`src/rtl/led_frame_ctrl.sv`:
```
// rtl/led_frame_ctrl.sv - 4x8 LED matrix controller: double-buffered frame store,
// round-robin write arbiter, blanked column scan with 4-bit PWM.
module led_frame_ctrl #(
  parameter int DWELL_LOG2 = 10,
  parameter int BLANK      = 16
) (
  input  logic       clk_i,
  input  logic       rst_i,
  input  logic       req0_i,
  input  logic [1:0] addr0_i,
  input  logic [7:0] data0_i,
  input  logic       req1_i,
  input  logic [1:0] addr1_i,
  input  logic [7:0] data1_i,
  output logic       gnt0_o,
  output logic       gnt1_o,
  input  logic       swap_req_i,
  output logic       swap_done_o,
  input  logic [3:0] brightness_i,
  output logic [7:0] leds_o,
  output logic [3:0] lcol_o,
  output logic       frame_start_o
);
  localparam int BW = (BLANK > 1) ? $clog2(BLANK) : 1;
  localparam logic [BW-1:0]         BLANK_MAX = BW'(BLANK - 1);
  localparam logic [DWELL_LOG2-1:0] ON_MAX    = {DWELL_LOG2{1'b1}};

  typedef enum logic {S_BLANK, S_ON} state_e;

  state_e                state_q, state_d;
  logic [1:0]            col_q, col_d;
  logic [BW-1:0]         blank_cnt_q, blank_cnt_d;
  logic [DWELL_LOG2-1:0] on_cnt_q, on_cnt_d;
  logic [3:0]            bright_q, bright_d;
  logic [7:0]            front_q [4];
  logic [7:0]            back_q  [4];
  logic                  pending_q, ptr_q;
  logic [7:0]            leds_q, leds_d;
  logic [3:0]            lcol_q, lcol_d;
  logic                  swap_done_q, frame_start_q;
  logic                  frame_end, commit;

  // ptr_q = 1 means requester 1 has priority on the next contested cycle
  assign gnt0_o = ~rst_i & req0_i & (~req1_i | ~ptr_q);
  assign gnt1_o = ~rst_i & req1_i & (~req0_i |  ptr_q);
  assign commit = frame_end & (pending_q | swap_req_i);

  always_comb begin
    state_d     = state_q;
    col_d       = col_q;
    blank_cnt_d = blank_cnt_q;
    on_cnt_d    = on_cnt_q;
    bright_d    = bright_q;
    frame_end   = 1'b0;
    case (state_q)
      S_BLANK: begin
        if (blank_cnt_q == BLANK_MAX) begin
          state_d     = S_ON;
          blank_cnt_d = '0;
          on_cnt_d    = '0;
          bright_d    = brightness_i;
        end else begin
          blank_cnt_d = blank_cnt_q + 1'b1;
        end
      end
      S_ON: begin
        if (on_cnt_q == ON_MAX) begin
          state_d   = S_BLANK;
          on_cnt_d  = '0;
          col_d     = col_q + 2'd1;
          frame_end = (col_q == 2'd3);
        end else begin
          on_cnt_d = on_cnt_q + 1'b1;
        end
      end
      default: state_d = S_BLANK;
    endcase

    // Pins are registered from next-state so they line up with the scan state
    lcol_d = 4'hF;
    leds_d = '0;
    if (state_d == S_ON) begin
      lcol_d = ~(4'b0001 << col_d);
      if (on_cnt_d[3:0] < bright_d) leds_d = front_q[col_d];
    end
  end

  always_ff @(posedge clk_i) begin
    if (rst_i) begin
      state_q       <= S_BLANK;
      col_q         <= '0;
      blank_cnt_q   <= '0;
      on_cnt_q      <= '0;
      bright_q      <= '0;
      pending_q     <= 1'b0;
      ptr_q         <= 1'b0;
      leds_q        <= '0;
      lcol_q        <= 4'hF;
      swap_done_q   <= 1'b0;
      frame_start_q <= 1'b0;
      for (int i = 0; i < 4; i++) begin
        front_q[i] <= '0;
        back_q[i]  <= '0;
      end
    end else begin
      state_q       <= state_d;
      col_q         <= col_d;
      blank_cnt_q   <= blank_cnt_d;
      on_cnt_q      <= on_cnt_d;
      bright_q      <= bright_d;
      leds_q        <= leds_d;
      lcol_q        <= lcol_d;
      swap_done_q   <= commit;
      frame_start_q <= frame_end;
      pending_q     <= frame_end ? 1'b0 : (pending_q | swap_req_i);
      // The commit copies the pre-edge back buffer; a same-edge write stays in back only
      if (commit) begin
        for (int i = 0; i < 4; i++) front_q[i] <= back_q[i];
      end
      if (gnt0_o) begin
        back_q[addr0_i] <= data0_i;
        ptr_q           <= 1'b1;
      end else if (gnt1_o) begin
        back_q[addr1_i] <= data1_i;
        ptr_q           <= 1'b0;
      end
    end
  end

  assign leds_o        = leds_q;
  assign lcol_o        = lcol_q;
  assign swap_done_o   = swap_done_q;
  assign frame_start_o = frame_start_q;
endmodule

```
`config.mk`:
```
export PLATFORM = ihp-sg13g2
export DESIGN_NAME = led_frame_ctrl
export DESIGN_NICKNAME = d
export VERILOG_FILES = /design/src/rtl/led_frame_ctrl.sv
export SDC_FILE = /design/constraint.sdc
export NUM_CORES = 1
export LEC_CHECK = 0
export BUFFER_PORTS_ARGS = -buffer_cell sg13g2_buf_4
export CAP_MARGIN = 20
export CORE_ASPECT_RATIO = 0.5
export CORE_UTILIZATION = 30
export CTS_CLUSTER_SIZE = 4
export DETAILED_ROUTE_END_ITERATION = 12
export PLACE_DENSITY = 0.48
export SLEW_MARGIN = 15
export SYNTH_ARGS = -nofsm -noshare
export SYNTH_HDL_FRONTEND = slang
export SYNTH_SLANG_ARGS = --single-unit
```
`constraint.sdc`:
```
create_clock -name clk_i -period 3.7 [get_ports clk_i]
set_input_delay 0.185 -clock clk_i [delete_from_list [all_inputs] [get_ports clk_i]]
set_output_delay 0.185 -clock clk_i [all_outputs]
set_load 0.01 [all_outputs]
```
==> results.md, run 1 <==
* Clock Pin Slew Worst Setup and Hold Paths at 0.03 ns
* PD cells at 233 nW/um^2
* Failing checks: max-fanout violations
* Family with the most delay on the worst path: simple AND/OR/NAND/NOR gates
* Critical Path, Cell by Cell: buf_1 > nor2b_2 > nand4_1 > buf_1 > a21oi_1 > o21ai_1 > a221oi_1 > and3_1
* Switching share of power at 14.7%
* Design internal power at 2200 uW
* Initial antenna violation count at 0
* Reg2reg start: state_q$_SDFF_PP0_
* Count of hold buffers inserted by post-cts repair at 0
* Synth cell types at 33
* Setup crit start kind: flop
* RSZ-0062 raised after global routing: false
* Ant. Diodes at 0
* Global-route wire length before repair at 25.3 mm
* Placement Setup Slack at 1.58 ns
* Worst setup EP type: flop
* Max incr delay on CP at 0.49 ns
* Hold path depth at 3
* NumNets Final at 698
* I/O pin count at 45
* Remaining DRCs at 0
* Fmax at 488 MHz
* Total core area at 29700 um^2
* Drt first-iter violations at 140
* Initial Util at 30.6%
* Post-detail-place hpwl at 12.1 mm
* Pin count of the biggest net entering global routing at 17
* CTS resizes at 0
* Die area at 44400 um^2
* Final Hold Viols at 0
* Clock group share of total power at 38.1%
* # port buffers at 44
* FP Rows at 32
* Critical path required time at 3.86 ns
* Status: finished with violations
* Final min period at 2.05 ns
* Syn Area/Cell at 18.0 um^2
* Leak Pwr at 1.22 uW
* H-tree Lvls at 4
* R2R Path End: leds_o[7]$_SDFF_PP0_
* Crit path max-delay cell type: a221oi_1
* MaxCap Viol Count at 0
* Most used cell, CP: buf_1
* Fraction of layout instances using a drive strength above 1 at 9.59%
* Max-fanout violation count at 1
* Die Height at 158 um
* Vias in the first global route at 3987
* DR pass1 iterations at 4
* Fin crit share at 55.3%
* GR Overflow Total at 0
* Commonest cells after routing, fill and taps aside: dfrbpq_1 (101), tiehi (101), inv_1 (65)
* GRT Total Usage at 4.89%
* Num CTS Buffers at 17
* Slew Limit Fails at 0
* Final wirelength at 15.4 mm
* Final setup viols at 0
* Area Growth Syn to Fin at 22.0%
* CTS sink count at 101
* CP Class: reg2reg
* Comb power frac at 3.4%
* Mapped Cells at 505
* Chip Width at 281 um
* Clk_skew at 0.00516 ns
* Flops & latches, synth at 101
* Sum Neg Setup Slack at 0 ns
* Root Buffer: buf_8
* GPL Wtd Cong at 0.507
* Setup slack after layout at 1.65 ns
* Cell count of the worst reg-to-reg path at 8
* CP bufs+invs at 2
* Vias/cell at 5.42
* Switching power at 380 uW
* Worst hold slack at 0.0647 ns
* Arr. time, crit path at 2.21 ns
* Worst Hold End: bright_q[1]$_SDFF_PP0_
* Num tapcells at 0
* DR WL/cell at 22.7 um
* Worst Tran Pin Value at 0.592 ns
* Sequential share of the synthesized area at 54.5%
* CTS max path bufs at 2
* CTS tree: built
* Hold_sp: brightness_i[1]
* Clk Latency, worst-skew pair at 0.29 ns
* Post-CTS setup buffers at 0
* Peak fanout along the critical path at 8
* Reg2Reg Setup Slack at 1.65 ns
* Slew HR at 76.4%
* Post-DRT Antenna Nets at 0
* YS warnings at 1
* WP depth at 8
* Share of power burned in registers at 58.5%
* Number of fill cells at 1872
* Worst vdd ir at 3.27 mV
* Tightest Hold Check Type: in2reg
* Vias at 3677
* Post-Syn Area at 9080 um^2
* Total power at 2580 uW
[power by group through the flow]
stage | Combinational [uW] | Sequential (uW) | Clock [uW]
after floorplan | 60.6 | 1520 | 0
after global placement | 88.4 | 1520 | 0
after detailed placement | 88.7 | 1520 | 0
after CTS | 89.2 | 1510 | 1010
after global routing | 101 | 1510 | 1050
final | 88.4 | 1510 | 983
[cells by family (layout without fill, tap and decap cells)]
logic type	count (synthesis)	in the layout	share of synthesized area [%]
AO/OA/AOI/OAI	74	74	8.21
buffers and inverters	97	170	8.63
AND/OR/NAND/NOR	181	181	18.9
XOR/XNOR	11	11	1.76
other	1	101	0.0799
flip-flops	101	101	54.5
multiplexers	40	40	7.99
[layout make-up]
type | instances | area, um^2 | area share [%]
clock buffer | 17 | 749 | 6.76
multi-input combinational | 306 | 3350 | 30.2
sequential | 101 | 4950 | 44.6
inverter | 54 | 294 | 2.65
tie | 101 | 733 | 6.61
clock inverter | 11 | 59.9 | 0.540
timing repair buffer | 88 | 958 | 8.64
[metal layers]
metal	vias to the layer above	GRT usage [%]	routed length, um
Metal4	0	0	176
Metal2	1585	11.5	7850
Metal1	2053	-	-
Metal5	-	0	0
Metal3	39	8.45	7350
[registers in the layout, indices dropped and copies added (netlist names)]
name / cells
back_q: 32
blank_cnt_q: 4
bright_q: 4
col_q: 2
frame_start_o: 1
front_q: 32
lcol_o: 4
leds_o: 8
on_cnt_q: 10
pending_q: 1
ptr_q: 1
state_q: 1
swap_done_o: 1
[Yosys cell counts]
| cell | instances | area share (%) |
|---|---|---|
| a21oi_1 | 12 | 1.2 |
| a221oi_1 | 1 | 0.16 |
| a22oi_1 | 39 | 4.7 |
| and2_1 | 5 | 0.50 |
| and3_1 | 9 | 1.3 |
| and4_1 | 2 | 0.32 |
| buf_1 | 16 | 1.3 |
| buf_2 | 15 | 1.5 |
| buf_4 | 5 | 0.80 |
| buf_8 | 7 | 1.8 |
| dfrbpq_1 | 101 | 54 |
| inv_1 | 54 | 3.2 |
| mux2_1 | 40 | 8.0 |
| nand2_1 | 23 | 1.8 |
| nand2b_1 | 8 | 0.80 |
| nand3_1 | 11 | 1.1 |
| nand3b_1 | 3 | 0.42 |
| nand4_1 | 5 | 0.60 |
| nor2_1 | 16 | 1.3 |
| nor2_2 | 1 | 0.12 |
| nor2b_1 | 27 | 2.7 |
| nor2b_2 | 1 | 0.14 |
| nor3_1 | 38 | 3.8 |
| nor3_2 | 1 | 0.18 |
| nor4_1 | 24 | 2.9 |
| nor4_2 | 1 | 0.24 |
| o21ai_1 | 22 | 2.2 |
| or2_1 | 4 | 0.40 |
| or3_1 | 1 | 0.14 |
| or4_1 | 1 | 0.16 |
| tiehi | 1 | 0.080 |
| xnor2_1 | 7 | 1.1 |
| xor2_1 | 4 | 0.64 |
[through the flow]
| stage | instances | instance area, um^2 | utilization [%] |
|---|---|---|---|
| 2_1_floorplan | 605 | 9810 | - |
| 3_3_place_gp | 650 | 10300 | 34.6 |
| 3_5_place_dp | 650 | 10300 | 34.6 |
| 4_1_cts | 678 | 11100 | 37.3 |
| 5_1_grt | 678 | 11100 | 37.3 |
| 6_report | 678 | 11100 | 37.3 |
[worst max path at each step]
stage	start	end	slack [ns]
after floorplan	on_cnt_q[2]$_SDFF_PP0_	front_q[0][2]$_SDFFCE_PN0P_	2.39
after global placement	state_q$_SDFF_PP0_	leds_o[7]$_SDFF_PP0_	1.60
final	state_q$_SDFF_PP0_	leds_o[7]$_SDFF_PP0_	1.65
after detailed placement	state_q$_SDFF_PP0_	leds_o[7]$_SDFF_PP0_	1.58
after global routing	state_q$_SDFF_PP0_	leds_o[7]$_SDFF_PP0_	1.36
after CTS	state_q$_SDFF_PP0_	leds_o[7]$_SDFF_PP0_	1.55
[tightest hold or removal path: cells and delay by family]
| family | cells | cell delay [ns] |
|---|---|---|
| buf+inv | 1 | 0.06 |
| simple gates | 1 | 0.03 |
| compound gates | 1 | 0.05 |
No activity file was read; power rests on OpenSTA's default activity.
==> run 2, diff against run 1 <==
==> constraint.sdc (replaced) <==
create_clock -name clk_i -period 1.9 [get_ports clk_i]
set_input_delay 0.095 -clock clk_i [delete_from_list [all_inputs] [get_ports clk_i]]
set_output_delay 0.095 -clock clk_i [all_outputs]
set_load 0.01 [all_outputs]
==> results.md, run 2 (synthesis gave the netlist of run 1 again) <==
* Tightest Hold Check Type: in2reg
* Die area at 44400 um^2 (unchanged)
* Switching share of power at 15.1% (+0.41 points)
* Final setup viols at 0 (unchanged)
* Clock Pin Slew Worst Setup and Hold Paths at 0.03 ns (about the same)
* Peak fanout along the critical path at 8 (unchanged)
* Total power at 5060 uW (+96%)
* Worst Tran Pin Value at 0.413 ns (-0.180 ns)
* Count of hold buffers inserted by post-cts repair at 6 (+6)
* Global-route wire length before repair at 25.6 mm (+1.2%)
* Final min period at 1.67 ns (-0.382 ns)
* FP Rows at 32 (unchanged)
* Vias in the first global route at 3945 (-1.1%)
* Comb power frac at 3.7% (+0.3 points)
* CTS max path bufs at 2 (unchanged)
* Post-detail-place hpwl at 12.1 mm (+0.67%)
* Arr. time, crit path at 1.84 ns (-0.37 ns)
* Slew Limit Fails at 0 (unchanged)
* Max incr delay on CP at 0.23 ns (-0.26 ns)
* Drt first-iter violations at 189 (+35%)
* CTS sink count at 101 (unchanged)
* Fin crit share at 87.7% (+32 points)
* Clock group share of total power at 38.2% (about the same)
* Vias/cell at 5.30 (-2.2%)
* CP bufs+invs at 3 (+1)
* Fraction of layout instances using a drive strength above 1 at 10.3% (+0.70 points)
* Total core area at 29700 um^2 (unchanged)
* Critical path required time at 2.08 ns (-1.78 ns)
* Initial antenna violation count at 0 (unchanged)
* Num tapcells at 0 (unchanged)
* CP Class: reg2reg
* Crit path max-delay cell type: dfrbpq_1
* Fmax at 600 MHz (+23%)
* MaxCap Viol Count at 0 (unchanged)
* GRT Total Usage at 5.04% (+0.15 points)
* Clk Latency, worst-skew pair at 0.30 ns (about the same)
* Final Hold Viols at 0 (unchanged)
* NumNets Final at 710 (+1.7%)
* Most used cell, CP: buf_1
* Num CTS Buffers at 17 (unchanged)
* Pin count of the biggest net entering global routing at 17 (unchanged)
* Clk_skew at 0.00691 ns (+0.00175 ns)
* Area Growth Syn to Fin at 23.9%
* Remaining DRCs at 0 (unchanged)
* Slew HR at 83.5% (+7.2 points)
* Leak Pwr at 1.21 uW (-0.50%)
* Design internal power at 4290 uW (+95%)
* Die Height at 158 um (unchanged)
* Worst setup EP type: flop
* Post-CTS setup buffers at 0 (unchanged)
* Switching power at 766 uW (+100%)
* Setup crit start kind: flop
* Critical Path, Cell by Cell: nand4_1 > nor4_2 > buf_1 > buf_1 > buf_1 > nor3_1 > nor4_1 > and3_1
* Failing checks: max-fanout violations
* GPL Wtd Cong at 0.510 (+0.47%)
* Initial Util at 30.6% (unchanged)
* Vias at 3659 (-0.49%)
* Commonest cells after routing, fill and taps aside: dfrbpq_1 (101), tiehi (101), inv_1 (65)
* DR pass1 iterations at 4 (unchanged)
* Ant. Diodes at 0 (unchanged)
* Worst hold slack at 0.103 ns (+0.0388 ns)
* Share of power burned in registers at 58.1% (-0.4 points)
* Root Buffer: buf_8
* # port buffers at 44 (unchanged)
* DR WL/cell at 23.0 um (+1.3%)
* PD cells at 450 nW/um^2 (+93%)
* Family with the most delay on the worst path: simple AND/OR/NAND/NOR gates
* GR Overflow Total at 0 (unchanged)
* Max-fanout violation count at 1 (unchanged)
* Sum Neg Setup Slack at 0 ns (unchanged)
* Status: finished with violations
* Post-DRT Antenna Nets at 0 (unchanged)
* H-tree Lvls at 4 (unchanged)
* I/O pin count at 45 (unchanged)
* RSZ-0062 raised after global routing: false
* Regs by FF count: back_q x32, front_q x32, on_cnt_q x10
* Worst vdd ir at 5.92 mV (+81%)
* Chip Width at 281 um (unchanged)
* Final wirelength at 15.9 mm (+3.1%)
* Final Instance Area at 11300 um^2 (+1.5%)
* Area after DPL at 10300 um^2 (+0.67%)
* CTS tree: built
* CTS resizes at 0 (unchanged)
run 2: path summary, 6_finish.rpt:
| check | from | to | slack, ns | cells after the start |
|---|---|---|---|---|
| setup / recovery | on_cnt_q[2]$_SDFF_PP0_ | leds_o[2]$_SDFF_PP0_ | 0.23 | 8 |
| setup reg to reg | on_cnt_q[2]$_SDFF_PP0_ | leds_o[2]$_SDFF_PP0_ | 0.23 | 8 |
| hold reg to reg | back_q[0][6]$_SDFFCE_PN0P_ | front_q[0][6]$_SDFFCE_PN0P_ | 0.30 | 2 |
| hold / removal | swap_req_i | pending_q$_SDFF_PP0_ | 0.10 | 4 |
run 2: power by group through the flow:
stage	Sequential [uW]	Combinational [uW]	Clock (uW)
2_1_floorplan	2960	118	0
3_3_place_gp	2970	176	0
3_5_place_dp	2970	177	0
4_1_cts	2940	186	1990
5_1_grt	2940	207	2070
6_report	2940	185	1940
run 2: layer usage:
layer | GRT usage [%] | vias to the layer above | wire length (um)
Metal1 | - | 2073 | -
Metal2 | 12.1 | 1566 | 8320
Metal3 | 8.50 | 20 | 7480
Metal4 | 0 | 0 | 63
Metal5 | 0 | - | 0
run 2: final cells by class:
| cell class | instances | area (um^2) |
|---|---|---|
| fillers | 1864 | 18500 |
| tie cells | 101 | 733 |
| repair buffers | 100 | 1120 |
| flip-flops and latches | 101 | 4950 |
| clock inverters | 11 | 59.9 |
| multi-input cells | 306 | 3350 |
| clock buffers | 17 | 749 |
| inverters | 54 | 294 |
run 2: worst reg2reg max path, stage delays in order (launching register included):
cell and delay (ns):
dfrbpq_1 0.23, nand4_1 0.18, nor4_2 0.20, buf_1 0.20, buf_1 0.16, buf_1 0.17
nor3_1 0.08, nor4_1 0.18, and3_1 0.15
run 2: metrics by stage:
stage | std cells | utilization (%) | worst slack (ns)
3_3_place_gp | 656 | 34.8 | 0.297
6_report | 690 | 37.9 | 0.235
4_1_cts | 690 | 37.9 | 0.226
2_1_floorplan | 605 | - | 0.587
3_5_place_dp | 656 | 34.8 | 0.247
5_1_grt | 690 | 37.9 | 0.0543
